--- src/rtl/transaction_merge.sv ---
// rtl/transaction_merge.sv - round-robin merge of four class FIFOs into one outbound word stream
module transaction_merge #(
  parameter int DATA_WIDTH = 12,
  parameter int CNT_WIDTH  = 5
) (
  input  logic                  clk,
  input  logic                  reset,
  input  logic                  init,
  input  logic                  emptyP0,
  input  logic                  emptyP1,
  input  logic                  emptyP2,
  input  logic                  emptyP3,
  input  logic [DATA_WIDTH-1:0] dataInP0,
  input  logic [DATA_WIDTH-1:0] dataInP1,
  input  logic [DATA_WIDTH-1:0] dataInP2,
  input  logic [DATA_WIDTH-1:0] dataInP3,
  output logic                  popP0,
  output logic                  popP1,
  output logic                  popP2,
  output logic                  popP3,
  input  logic                  almostFull,
  output logic [DATA_WIDTH-1:0] dataOut,
  output logic                  pushOut,
  input  logic                  req,
  input  logic [2:0]            idx,
  output logic                  counterValid,
  output logic [CNT_WIDTH-1:0]  counterOut,
  output logic                  idle
);

  typedef enum logic [1:0] {S_RESET, S_INIT, S_IDLE, S_ACTIVE} state_t;

  state_t                state;
  logic [1:0]            ptr;
  logic [3:0]            pop_q;
  logic [1:0]            pop_tag;
  logic                  s2_valid;
  logic                  s2_count;
  logic [1:0]            s2_tag;
  logic [CNT_WIDTH-1:0]  cnt [4];

  logic [3:0]            empty_v;
  logic                  gnt_any;
  logic [1:0]            gnt_idx;
  logic [1:0]            cand;
  logic                  grant;
  logic                  kill;
  logic                  in_flight;
  logic [DATA_WIDTH-1:0] data_sel;

  assign empty_v   = {emptyP3, emptyP2, emptyP1, emptyP0};
  assign {popP3, popP2, popP1, popP0} = pop_q;
  assign in_flight = (|pop_q) | s2_valid;
  assign grant     = (state == S_ACTIVE) & ~init & ~almostFull & gnt_any;
  // Words still in the pipe when init lands are pushed but must not be counted.
  assign kill      = (state == S_INIT) |
                     (init & ((state == S_IDLE) | (state == S_ACTIVE)));

  // Search ptr+1 .. ptr; the last candidate wraps back onto ptr itself.
  always_comb begin
    gnt_any = 1'b0;
    gnt_idx = ptr;
    cand    = ptr;
    for (int i = 1; i <= 4; i++) begin
      cand = ptr + 2'(i);
      if (!gnt_any && !empty_v[cand]) begin
        gnt_any = 1'b1;
        gnt_idx = cand;
      end
    end
  end

  always_comb begin
    case (s2_tag)
      2'd0:    data_sel = dataInP0;
      2'd1:    data_sel = dataInP1;
      2'd2:    data_sel = dataInP2;
      default: data_sel = dataInP3;
    endcase
  end

  always_ff @(posedge clk or posedge reset) begin
    if (reset) begin
      state        <= S_RESET;
      ptr          <= 2'd3;
      pop_q        <= '0;
      pop_tag      <= '0;
      s2_valid     <= 1'b0;
      s2_count     <= 1'b0;
      s2_tag       <= '0;
      dataOut      <= '0;
      pushOut      <= 1'b0;
      counterValid <= 1'b0;
      counterOut   <= '0;
      idle         <= 1'b0;
      for (int k = 0; k < 4; k++) cnt[k] <= '0;
    end else begin
      pop_q <= '0;
      if (grant) begin
        pop_q   <= 4'b0001 << gnt_idx;
        pop_tag <= gnt_idx;
        ptr     <= gnt_idx;
      end

      // FIFO read data lands one cycle after the pop, so the tag trails by one stage.
      s2_valid <= |pop_q;
      s2_count <= (|pop_q) & ~kill;
      s2_tag   <= pop_tag;
      pushOut  <= s2_valid;
      if (s2_valid) dataOut <= data_sel;

      if (state == S_INIT) begin
        ptr <= 2'd3;
        for (int k = 0; k < 4; k++) cnt[k] <= '0;
      end else if (s2_valid && s2_count && !kill) begin
        cnt[s2_tag] <= cnt[s2_tag] + CNT_WIDTH'(1);
      end

      counterValid <= req;
      if (req) counterOut <= idx[2] ? '0 : cnt[idx[1:0]];

      case (state)
        S_RESET: state <= S_INIT;
        S_INIT: begin
          if (!init) begin
            state <= S_IDLE;
            idle  <= 1'b1;
          end
        end
        S_IDLE: begin
          if (init) begin
            state <= S_INIT;
            idle  <= 1'b0;
          end else if (!(&empty_v)) begin
            state <= S_ACTIVE;
            idle  <= 1'b0;
          end
        end
        S_ACTIVE: begin
          if (init) begin
            state <= S_INIT;
          end else if ((&empty_v) && !in_flight) begin
            state <= S_IDLE;
            idle  <= 1'b1;
          end
        end
        default: state <= S_RESET;
      endcase
    end
  end

endmodule
--- config.mk ---
export PLATFORM = asap7
export DESIGN_NAME = transaction_merge
export DESIGN_NICKNAME = d
export VERILOG_FILES = /design/src/rtl/transaction_merge.sv
export SDC_FILE = /design/constraint.sdc
export NUM_CORES = 1
export LEC_CHECK = 0
export ABC_AREA = 1
export BUFFER_PORTS_ARGS = -buffer_cell BUFx2_ASAP7_75t_R
export CAP_MARGIN = 10
export CELL_PAD_IN_SITES_DETAIL_PLACEMENT = 2
export CELL_PAD_IN_SITES_GLOBAL_PLACEMENT = 2
export CORE_MARGIN = 1.2
export CORE_UTILIZATION = 33
export CORNER = TC
export CTS_BUF_LIST = BUFx2_ASAP7_75t_R BUFx4_ASAP7_75t_R BUFx8_ASAP7_75t_R
export CTS_CLUSTER_DIAMETER = 5
export DETAILED_ROUTE_END_ITERATION = 7
export MAX_ROUTING_LAYER = M5
export PLACE_DENSITY_LB_ADDON = 0.1
export SLEW_MARGIN = 20
export SYNTH_ARGS = -nofsm -noshare
export SYNTH_HDL_FRONTEND = slang
export SYNTH_SLANG_ARGS = --single-unit
--- constraint.sdc ---
# times in ps, capacitances in fF
create_clock -name clk -period 273 [get_ports clk]
set_input_delay 40.95 -clock clk [delete_from_list [all_inputs] [get_ports clk]]
set_output_delay 40.95 -clock clk [all_outputs]
set_load 1 [all_outputs]
# After elaboration in Yosys (flattened, before gate mapping)
# Index checks and enable logic that the tools add are counted.
# word_totals
elab_cells	118
out_inout_bits	24
inputBits	60
regBits	54
# classes
magnitude_cmp	7
add_sub_neg	4
mux	44
n_bitwise	13
shifts	1
n_reduce_logical	23
eq_ne	10
# op_table
operator	n
2-to-1 mux 20 bit	2
case mux 12 bit (3 select lines)	1
2-to-1 mux 5 bit	6
2-to-1 mux 2 bit	11
binary-select mux 5 bit (select 2 bit)	2
bitwise mux 20 bit	1
2-to-1 mux 1 bit	13
< comparator 2 x 3 -> 1 bit, second input constant	4
demux 5 bit (select 2 bit)	1
binary-select mux 1 bit (select 2 bit)	4
case mux 2 bit (4 select lines)	1
logical AND 1 bit	7
zero test 1 bit	7
equality test 2 bit, second input constant	3
>= comparator 3 bit, second input constant	2
NOT 2 -> 3 bit	2
adder 5 x 1 -> 5 bit, second input constant	1
AND 1 bit	5
AND reduction 5 bit	1
adder 2 bit, second input constant	2
equality test 2 x 1 -> 1 bit, second input constant	2
zero test 2 bit	2
2-to-1 mux 4 bit	1
!= test 2 bit, second input constant	2
other kinds (14)	19

# Longest topological paths before layout
# Gate-level depths: netlist of the first run.
# logic_depth
depth_word	15
mapped_depth	13
mapped_depth_nobuf	12

# Worst setup path before layout of the first run
# No wires, ideal clock.
# synth_timing
path_type	register to register
from	register s2_tag[1]
to	register cnt[14] (netlist name)
t_arrival_ps	283.5
required_ps	247.3
setup_ps	25.7
n_path_buf	0
stages_incl_launch_ff	10
period_less_slack_ps	309.2
setup_slack_ps	-36.2
path_cell_list	DFFASRHQNx1 INVx2 NOR2x1 AOI22x1 NAND2x2 NAND3x2 INVx1 AOI21x1 NOR2x1 OAI21x1
# synth_via
elab_chain_len	8
word_cells_on_any_way	13
cone_classes	1 x add/sub; 2 x order compare; 8 x mux; 1 x bitwise; 1 x reduce/logical
# synth_rtl
item	line_no	rtl
from (decl)	39	logic [1:0] s2_tag;
from (signal assigned)	108	s2_tag <= pop_tag;
NOT 2 -> 3 bit (implied by the code) *	116	cnt[s2_tag] <= cnt[s2_tag] + CNT_WIDTH'(1);
binary-select mux 5 bit (select 2 bit) (tied with other cells)	116	
2-to-1 mux 5 bit (implied by the code) / logical AND 1 bit (equally long branches)	116	
2-to-1 mux 5 bit (implied by the code)	116	
adder 5 x 1 -> 5 bit / demux 5 bit (select 2 bit) (equally long branches)	116	
bitwise mux 20 bit *	116	
2-to-1 mux 20 bit *	115	end else if (s2_valid && s2_count && !kill) begin
2-to-1 mux 20 bit *	112	if (state == S_INIT) begin
to (signal, indexed assignment)	116	
to (decl)	40	logic [CNT_WIDTH-1:0] cnt [4];
# Mark *: on every way between the ends. The rest lies on a longest branch, timed or not. The select of a mux whose other input is x is not followed.
# A chain may end at the register's enable or synchronous reset.

# Worst setup path in the final report of the first run
# layout_timing
from	register ptr[0]
to	register pop_q[3]
# layout_via
elab_chain_len	14
word_cells_on_any_way	30
cone_classes	3 x add/sub; 1 x shift; 17 x mux; 1 x bitwise; 8 x reduce/logical
# layout_rtl
item	line_no	rtl
from (decl)	34	logic [1:0] ptr;
from (signal assigned)	102	ptr <= gnt_idx;
adder 2 bit	65	cand = ptr + 2'(i);
binary-select mux 1 bit (select 2 bit)	66	if (!gnt_any && !empty_v[cand]) begin
2-to-1 mux 1 bit (implied by the code)	66	
zero test 1 bit	66	
logical AND 1 bit	66	
2-to-1 mux 1 bit	66	
zero test 1 bit	66	
logical AND 1 bit	66	
2-to-1 mux 1 bit	66	
zero test 1 bit	66	
logical AND 1 bit	66	
2-to-1 mux 2 bit / 2-to-1 mux 1 bit (equally long branches)	66	
left shift 1 x 2 -> 4 bit / AND 1 bit (equally long branches)	100, 54	
2-to-1 mux 4 bit *	99	if (grant) begin
to (signal assigned)	100	pop_q <= 4'b0001 << gnt_idx;
to (decl)	35	logic [3:0] pop_q;
# Marked as above.

==> results of run 1 <==
-- worst min-delay path: stages --
cell and delay (ps):
BUFx2 15, BUFx2 18, BUFx2 18
-- per-layer routing --
metal,vias to the layer above,part of all wire [%]
M2,2300,42
M1,1528,-
M6,0,0
M7,-,0
M5,0,4.0
M3,172,47
M4,47,6.3
-- area by class of cell --
class | instances | area (um^2) | share of cell area (%)
clock buffers | 5 | 0.5103 | 0.7860
tie cells | 54 | 2.362 | 3.638
flip-flops and latches | 54 | 20.47 | 31.53
repair buffers | 138 | 11.26 | 17.34
inverters | 85 | 3.907 | 6.018
multi-input cells | 212 | 23.61 | 36.36
well taps | 88 | 2.566 | 3.952
clock inverters | 3 | 0.2479 | 0.3818
-- timing repair --
| action | CTS | global route |
|---|---|---|
| hold buffers | 3 | 0 |
| resized for setup | 8 | 10 |
| endpoints found under the setup margin | 22 | 36 |
| cloned | 0 | 1 |
| setup buffers | 5 | 0 |
| hold endpoints to repair | 17 | 0 |
| pin swaps | 19 | 11 |
-- through the flow --
stage / area [um^2] / setup TNS (ps) / setup WS (ps) / hold WS, ps / total power, uW
finish: 64.92 / -166.0 / -22.44 / 9.418 / 725.8
global placement: 62.75 / -198.7 / -20.44 / 47.54 / 589.8
floorplan: 50.80 / -371.0 / -33.33 / 30.57 / 464.9
detailed placement: 62.75 / -286.2 / -30.58 / 48.21 / 595.5
global route: 64.92 / -357.4 / -33.11 / 6.439 / 756.8
CTS: 64.63 / -164.2 / -21.65 / 8.061 / 723.7
-- worst paths after layout --
check	depth (start not counted)	slack (ps)	to
worst min register to register	1	51	s2_tag[1]$_DFF_PP0_
min in group asynchronous	3	12	cnt[5]$_DFFE_PP0P_
max in group asynchronous	4	173	cnt[4]$_DFFE_PP0P_
worst max-delay path	10	-22	pop_q[3]$_DFF_PP0_
worst max register to register	10	-22	pop_q[3]$_DFF_PP0_
worst min-delay path	3	9	counterValid$_DFF_PP0_
-- cells in the final DEF (no fill, tap or decap), types with 4 or more instances in the layout --
cell type,n
AND3x1,7
OAI21x1,17
INVx2,8
AO221x1,6
OA22x2,5
BUFx3,44
AOI22x1,8
TIEHIx1,54
DFFASRHQNx1,54
BUFx6f,7
INVx1,75
NOR2x1,29
OA21x2,9
XOR2x2,4
NOR2x2,8
AO32x1,13
AO22x1,14
OR3x1,6
BUFx2,86
NAND2x1,21
BUFx4,5
AOI21x1,4
AO21x1,33
NAND2x2,6
OAI22x1,5
-- sequential cells by signal (all words and copies together) (netlist names) --
| register | flops |
|---|---|
| cnt | 20 |
| counterOut | 5 |
| counterValid | 1 |
| dataOut | 12 |
| idle | 1 |
| pop_q | 4 |
| pop_tag | 2 |
| ptr | 2 |
| pushOut | 1 |
| s2_count | 1 |
| s2_tag | 2 |
| s2_valid | 1 |
| state | 2 |
-- cell families after synthesis --
group	count (synthesis)	synth area share [%]
flip-flops	54	42.49
AO/OA/AOI/OAI	119	28.51
AND/OR/NAND/NOR	89	17.62
other	1	0.09080
XOR/XNOR	4	1.332
buffers and inverters	95	9.958
-- report_power, final --
group / internal, uW / switching, uW / total [uW]
registers: 218 / 15.0 / 233
clock network: 38.6 / 80.3 / 119
logic: 182 / 191 / 374
total: 439 / 287 / 726
==> flow_summary.toml, run 1 <==
[layout]
fin_nets = 610
diodes = 0
layoutNonFillerInstCount = 639
synthToLayoutAreaGrowth_pct = 34.78
fillerInstances = 1000
drive_gt1_share_pct = 36.12
final_core_util_pct = 45.59

[clock_network]
worstSkewPairLatency_ps = 62
cts_buffer_depth = 2
cts_buffers = 5
cts.sinks = 54
cts_tree = "built"
clkTransAtPathRegs_ps = 33
htreeDepth = 2
clock-root-buffer = "BUFx4"

[route]
vias_per_cell = 6.333
ant_nets = 0
m2_length_um = 573
first_pass_iters = 4
route.detailed.drc = 0
wl_m4_um = 85
dr.first_iter.drc_count = 81
vias = 4047
wl_m3_um = 644
wl_um = 1358
wl_per_cell_um = 2.125

[setup_path]
critPathCaptureType = "flip-flop"
path_max_fanout = 5
worst_ep_arrival_time_ps = 344
setup.worst_path.start_class = "flip-flop"
critical_path.top_delay_family = "simple AND/OR/NAND/NOR gates"
path_buf_inv = 3
worst_ep_required_time_ps = 322
crit_type = "reg -> reg"
reg2reg_from = "ptr[0]$_DFFE_PP1P_"
crit_path_top_delay_cell = "DFFASRHQNx1"
cp_cell_sequence = "BUFx3 -> XOR2x2 -> INVx4 -> AND2x4 -> OAI21x1 -> NAND2x1 -> AND2x2 -> OAI21x1 -> INVx2 -> NOR2x2"
slowest_delay_ps = 66
crit_start = "ptr[0]$_DFFE_PP1P_"
cpMostUsedCell = "OAI21x1"

[global_routing]
use_m3_pct = 16.02
m2_usage_pct = 18.42
grt-ovfl-total = 0
grt_pass1_vias = 4037
gr-max-usage-layer = "M2"
use_m4_pct = 2.123
grt_pass1_wl_um = 2103
grt_usage_pct = 10.40
grt_max_degree = 21

[timing]
fin_skew_ps = 5.301
drv_slew = 0
period_needed_ps = 295.4
finalHoldViolations = 0
finalWorstSetupSlack_ps = -22.44
setup_violations = 12
worst_slew_pin_slew_ps = 96.94
slew_headroom_pct = 69.71
rsz0062_at_grt = "yes"
fmax_ghz = 3.385
period_share_pct = 108.2

[logic_synthesis]
async_reset_ff_share_pct = 100.0
netlist_area_um2 = 48.17
synth_ff_type = "DFFASRHQNx1"
synth.yosys.warnings = 1
ys_ff_latch = 54
ys_types = 33
syn_area_per_cell_um2 = 0.1331
synth_commonest_cells = "80 x INVx1, 54 x DFFASRHQNx1, 36 x NOR2x1"
ys_seq_area_share_pct = 42.49
synth_top_cell_by_area = "DFFASRHQNx1"
synth_area_leaders = "DFFASRHQNx1 42%, INVx1 7.3%, NOR2x1 6.5%"
synth_most_common_cell = "INVx1"
synthesis.instances = 362
synth.top_cell.area_share_pct = 42.49

[place]
dp_hpwl_um = 1075
place.gp.congestion = 0.5813
port_buffers = 83
post-place-cells = 622

[hold_path]
hold_path_class = "in -> reg"
holdCritStartpoint = "req"

[power_and_ir_drop]
peakVddDrop_uv = 3030
powerDensity_nw_per_um2 = 11180
p_leak_uw = 0.04829

[status]
violations = "setup timing"
status = "complete, but fails checks"

[run]
maxCapViolCount = 0

[floorplanning]
core_area_um2 = 142.4
ioPinCount = 84
die_h_um = 14.48
die_area_um2 = 209.7
num_rows = 44
dieWidth_um = 14.48
start_util_pct = 33.82
No activity file was read; power rests on OpenSTA's default activity.
==> run 2, diff against run 1 <==
- SKIP_CTS_REPAIR_TIMING: default -> 1
==> run 2 against run 1 <==
Net effect:
- the flow still finishes with violations (setup timing)
- worst setup slack better by 1.5 ps
- register-to-register slack improved by 2 ps
- sequential share of layout area about the same
- wire length down 0.29%
- via count is 0.69% lower
- critical path depth unchanged
- critical endpoint unchanged
- highest routed layer unchanged
==> flow_summary.toml, run 2 (synthesis results as in run 1) <==
[power_and_ir_drop]
p_leak_uw = 0.04811
peakVddDrop_uv = 2993
powerDensity_nw_per_um2 = 11140

[floorplanning]
core_area_um2 = 142.4
start_util_pct = 33.82
die_h_um = 14.48
dieWidth_um = 14.48
die_area_um2 = 209.7
num_rows = 44
ioPinCount = 84

[setup_path]
setup.worst_path.start_class = "flip-flop"
worst_ep_required_time_ps = 322
path_buf_inv = 3
r2r-end = "pop_q[3]$_DFF_PP0_"
worst-r2r-setup-slack_ps = -21
critPathCaptureType = "flip-flop"
crit_path_top_delay_cell = "DFFASRHQNx1"
worst_ep_arrival_time_ps = 343
crit_type = "reg -> reg"
reg2reg_from = "ptr[0]$_DFFE_PP1P_"
critical_path.top_delay_family = "simple AND/OR/NAND/NOR gates"
slowest_delay_ps = 66
cp_cell_sequence = "BUFx3 -> XOR2x2 -> INVx4 -> AND2x4 -> OAI21x1 -> NAND2x1 -> AND2x2 -> OAI21x1 -> INVx2 -> NOR2x2"
cpMostUsedCell = "OAI21x1"
reg2reg_depth = 10
path_max_fanout = 5

[clock_network]
htreeDepth = 2
cts_buffers = 5
clkTransAtPathRegs_ps = 32
cts.sinks = 54
clock-root-buffer = "BUFx4"
cts_buffer_depth = 2
worstSkewPairLatency_ps = 62
cts_tree = "built"

[place]
place_area_um2 = 62.75
port_buffers = 83
dp_hpwl_um = 1075
place.gp.congestion = 0.5813

[layout]
largest_reg_flops = 20
diodes = 0
drive_gt1_share_pct = 35.82
fillerInstances = 989
final_area_um2 = 64.82
layout_commonest_cell = "BUFx2"
fin_nets = 609
synthToLayoutAreaGrowth_pct = 34.57
top_regs = "cnt x20, dataOut x12, counterOut x5"
final_cell_mix = "86 x BUFx2, 76 x INVx1, 54 x DFFASRHQNx1, 54 x TIEHIx1, 43 x BUFx3"
largest-register = "cnt"

[route]
route.detailed.drc = 0
wl_um = 1354
ant_nets = 0
wl_per_cell_um = 2.122
dr.first_iter.drc_count = 69
first_pass_iters = 3
vias_per_cell = 6.299
vias = 4019

[hold_path]
holdCritStartpoint = "req"
worstHoldPathCells = 3
min_to = "counterValid$_DFF_PP0_"
hold_path_class = "in -> reg"

[timing]
finalWorstSetupSlack_ps = -20.93
fin_tns_setup_ps = -165.8
whs_ps = 9.941
finalHoldViolations = 0
period_needed_ps = 293.9
rsz0062_at_grt = "yes"
setup_violations = 12
period_share_pct = 107.7
drv_slew = 0
slew_headroom_pct = 69.61
fin_skew_ps = 5.065
worst_slew_pin_slew_ps = 97.25
fmax_ghz = 3.402

[global_routing]
grt-ovfl-total = 0
grt_usage_pct = 10.25
grt_max_degree = 21
grt_pass1_vias = 3977
grt_pass1_wl_um = 2071

[status]
violations = "setup timing"
status = "complete, but fails checks"

[run]
maxCapViolCount = 0
## run 2: worst register-to-register path: stages, from the launching register on
cell         delay (ps)
DFFASRHQNx1          66
BUFx3                25
XOR2x2               48
INVx4                18
AND2x4               23
OAI21x1              15
NAND2x1              15
AND2x2               23
OAI21x1              24
INVx2                15
NOR2x2               10
## run 2: how the worst max path moves through the flow
| stage | from | to | slack (ps) | cells past startpoint |
|---|---|---|---|---|
| after global routing | ptr[0]$_DFFE_PP1P_ | pop_q[3]$_DFF_PP0_ | -33 | 11 |
| after CTS | ptr[0]$_DFFE_PP1P_ | pop_q[3]$_DFF_PP0_ | -29 | 13 |
| final | ptr[0]$_DFFE_PP1P_ | pop_q[3]$_DFF_PP0_ | -21 | 10 |
| after global placement | ptr[0]$_DFFE_PP1P_ | pop_q[0]$_DFF_PP0_ | -20 | 12 |
| after detailed placement | ptr[0]$_DFFE_PP1P_ | pop_q[0]$_DFF_PP0_ | -31 | 12 |
| after floorplan | s2_tag[1]$_DFF_PP0_ | cnt[14]$_DFFE_PP0P_ | -33 | 9 |
## run 2: area by class of cell
class / count / area [um^2] / share of cell area (%)
multi-input cells: 212 / 23.61 / 36.41
flip-flops and latches: 54 / 20.47 / 31.58
repair buffers: 137 / 11.17 / 17.23
inverters: 85 / 3.893 / 6.005
well taps: 88 / 2.566 / 3.959
tie cells: 54 / 2.362 / 3.644
clock buffers: 5 / 0.5103 / 0.7872
clock inverters: 3 / 0.2479 / 0.3824
## run 2: per-layer routing
layer | GRT usage (%) | wire (um) | vias to the layer above
M7 | - | 0 | -
M6 | - | 0 | 0
M5 | 2.256 | 55 | 0
M4 | 2.123 | 84 | 47
M3 | 15.72 | 643 | 160
M2 | 18.22 | 570 | 2286
M1 | - | - | 1526
## run 2: per-stage QoR
stage	utilization (%)	std cells	setup WS (ps)	total power, uW
2_1_floorplan	-	415	-33.33	464.9
3_3_place_gp	44.06	622	-20.44	589.8
3_5_place_dp	44.06	622	-30.58	595.5
4_1_cts	44.59	630	-28.98	714.1
5_1_grt	45.52	638	-32.94	753.8
6_report	45.52	638	-20.93	721.8
## run 2: power by group
group	internal, uW	switching (uW)	total (uW)
combinational	180	190	370
sequential	218	15.0	233
clock	38.6	79.8	118
==> run 3, diff against run 2 <==
- CELL_PAD_IN_SITES_DETAIL_PLACEMENT: 2 -> default
- CELL_PAD_IN_SITES_GLOBAL_PLACEMENT: 2 -> default
- CORE_UTILIZATION: 33 -> 35
- GPL_TIMING_DRIVEN: default -> 0
- PLACE_DENSITY_LB_ADDON: 0.1 -> default
==> run 3 against run 2 <==
Net effect:
- the run still ends with setup timing unresolved
- highest routed layer unchanged
- largest power group unchanged
- clock power up 4%
- critical path depth did not move
- clock skew is 0.79 ps higher
- wire length decreased by 16%
- combinational power decreased by 4%
- power fell by 1.1%
==> flow_summary.toml, run 3 (synthesis results as in run 1) <==
[status]
status = "complete, but fails checks"
violations = "setup timing"

[setup_path]
setup.worst_path.start_class = "flip-flop"
crit_type = "reg -> reg"
cp_cell_sequence = "BUFx12 -> XOR2x2 -> INVx4 -> NAND2x2 -> AOI21x1 -> NAND2x2 -> OAI21x1 -> OAI21x1 -> INVx2 -> NOR2x2"
critical_path.top_delay_family = "flip-flops"
path_max_fanout = 8
slowest_delay_ps = 66
worst_ep_arrival_time_ps = 349
worst_ep_required_time_ps = 317
crit_path_top_delay_cell = "DFFASRHQNx1"
critPathCaptureType = "flip-flop"
path_buf_inv = 3

[run]
maxCapViolCount = 0

[route]
wl_m4_um = 96
m2_length_um = 448
vias = 3862
ant_nets = 0
wl_m3_um = 531
dr.first_iter.drc_count = 85
route.detailed.drc = 0
vias_per_cell = 6.179
wl_per_cell_um = 1.824
wl_um = 1140
first_pass_iters = 4

[power_and_ir_drop]
p_total_uw = 713.7
peakVddDrop_uv = 3625
powerDensity_nw_per_um2 = 11150
p_leak_uw = 0.04655

[clock_network]
worstSkewPairLatency_ps = 62
cts_buffer_depth = 2
clkTransAtPathRegs_ps = 28
htreeDepth = 2
cts_tree = "built"
cts_buffers = 5
clock-root-buffer = "BUFx4"
cts.sinks = 54

[global_routing]
grt_pass1_wl_um = 1707
grt_max_degree = 26
grt_pass1_vias = 3533
grt-ovfl-total = 0
grt_usage_pct = 8.751

[floorplanning]
ioPinCount = 84
die_h_um = 14.13
core_area_um2 = 132.3
dieWidth_um = 14.13
num_rows = 42
start_util_pct = 36.42
die_area_um2 = 199.7

[place]
place_area_um2 = 59.95
port_buffers = 83
dp_hpwl_um = 875.8
place.gp.congestion = 0.6296

[layout]
largest_reg_flops = 20
final_core_util_pct = 48.37
layout_commonest_cell = "BUFx2"
fin_nets = 600
diodes = 0
final_area_um2 = 63.98
drive_gt1_share_pct = 34.01
synthToLayoutAreaGrowth_pct = 32.81
final_cell_mix = "94 x BUFx2, 75 x INVx1, 54 x DFFASRHQNx1, 54 x TIEHIx1, 33 x AO21x1"
top_regs = "cnt x20, dataOut x12, counterOut x5"
largest-register = "cnt"

[timing]
finalWorstSetupSlack_ps = -31.67
drv_slew = 0
fmax_ghz = 3.282
fin_skew_ps = 5.856
rsz0062_at_grt = "yes"
finalHoldViolations = 0
period_share_pct = 111.6
period_needed_ps = 304.7
worst_slew_pin_slew_ps = 98.80
slew_headroom_pct = 69.13
setup_violations = 22

[hold_path]
hold_path_class = "in -> reg"
-- run 3: layout make-up --
type	count	area, um^2
multi-input combinational	212	23.40
fill	706	68.29
tie	54	2.362
sequential	54	20.47
tap	84	2.449
timing repair buffer	118	9.579
buffer	10	0.9769
clock inverter	2	0.1458
clock buffer	6	0.6853
inverter	85	3.907
-- run 3: routing by layer --
metal  part of all wire, %  track usage (%)  up-vias
M3                      47            12.79      196
M5                     5.5            2.737        0
M4                     8.4            1.673       47
M7                       0                -        -
M2                      39            15.67     2112
M1                       -                -     1507
M6                       0                -        0
-- run 3: path summary, 6_finish.rpt --
kind,from,end,slack [ps],cells after the start
max,ptr[0]$_DFFE_PP1P_,pop_q[3]$_DFF_PP0_,-32,10
min,init,idle$_DFFE_PP0P_,9,3
max reg2reg,ptr[0]$_DFFE_PP1P_,pop_q[3]$_DFF_PP0_,-32,10
min reg2reg,pop_tag[1]$_DFFE_PP0P_,s2_tag[1]$_DFF_PP0_,50,1
max in group asynchronous,reset,cnt[0]$_DFFE_PP0P_,196,5
min in group asynchronous,reset,state[0]$_DFFE_PP0P_,16,4
-- run 3: worst reg2reg max path, stage delays in order, from the launching register on --
cell and delay [ps]:
DFFASRHQNx1 66, BUFx12 33, XOR2x2 50, INVx4 18, NAND2x2 16, AOI21x1 17, NAND2x2 24, OAI21x1 16
OAI21x1 25, INVx2 15, NOR2x2 10
-- run 3: power by group --
group          internal (uW)  switching [uW]  leakage [uW]
Combinational            174             182        0.0371
Sequential               218            16.4       0.00846
Clock                   48.4            74.5      0.000989
Total                    441             273        0.0465
-- run 3: stage by stage --
stage / setup TNS, ps / cells / worst slack (ps) / hold slack [ps]
detailed placement: -1094 / 584 / -70.03 / 47.74
global route: -648.2 / 625 / -44.32 / 4.107
finish: -440.1 / 625 / -31.67 / 8.954
floorplan: -371.0 / 415 / -33.33 / 30.57
CTS: -1161 / 592 / -69.15 / -24.12
global placement: -1123 / 582 / -65.94 / 47.53
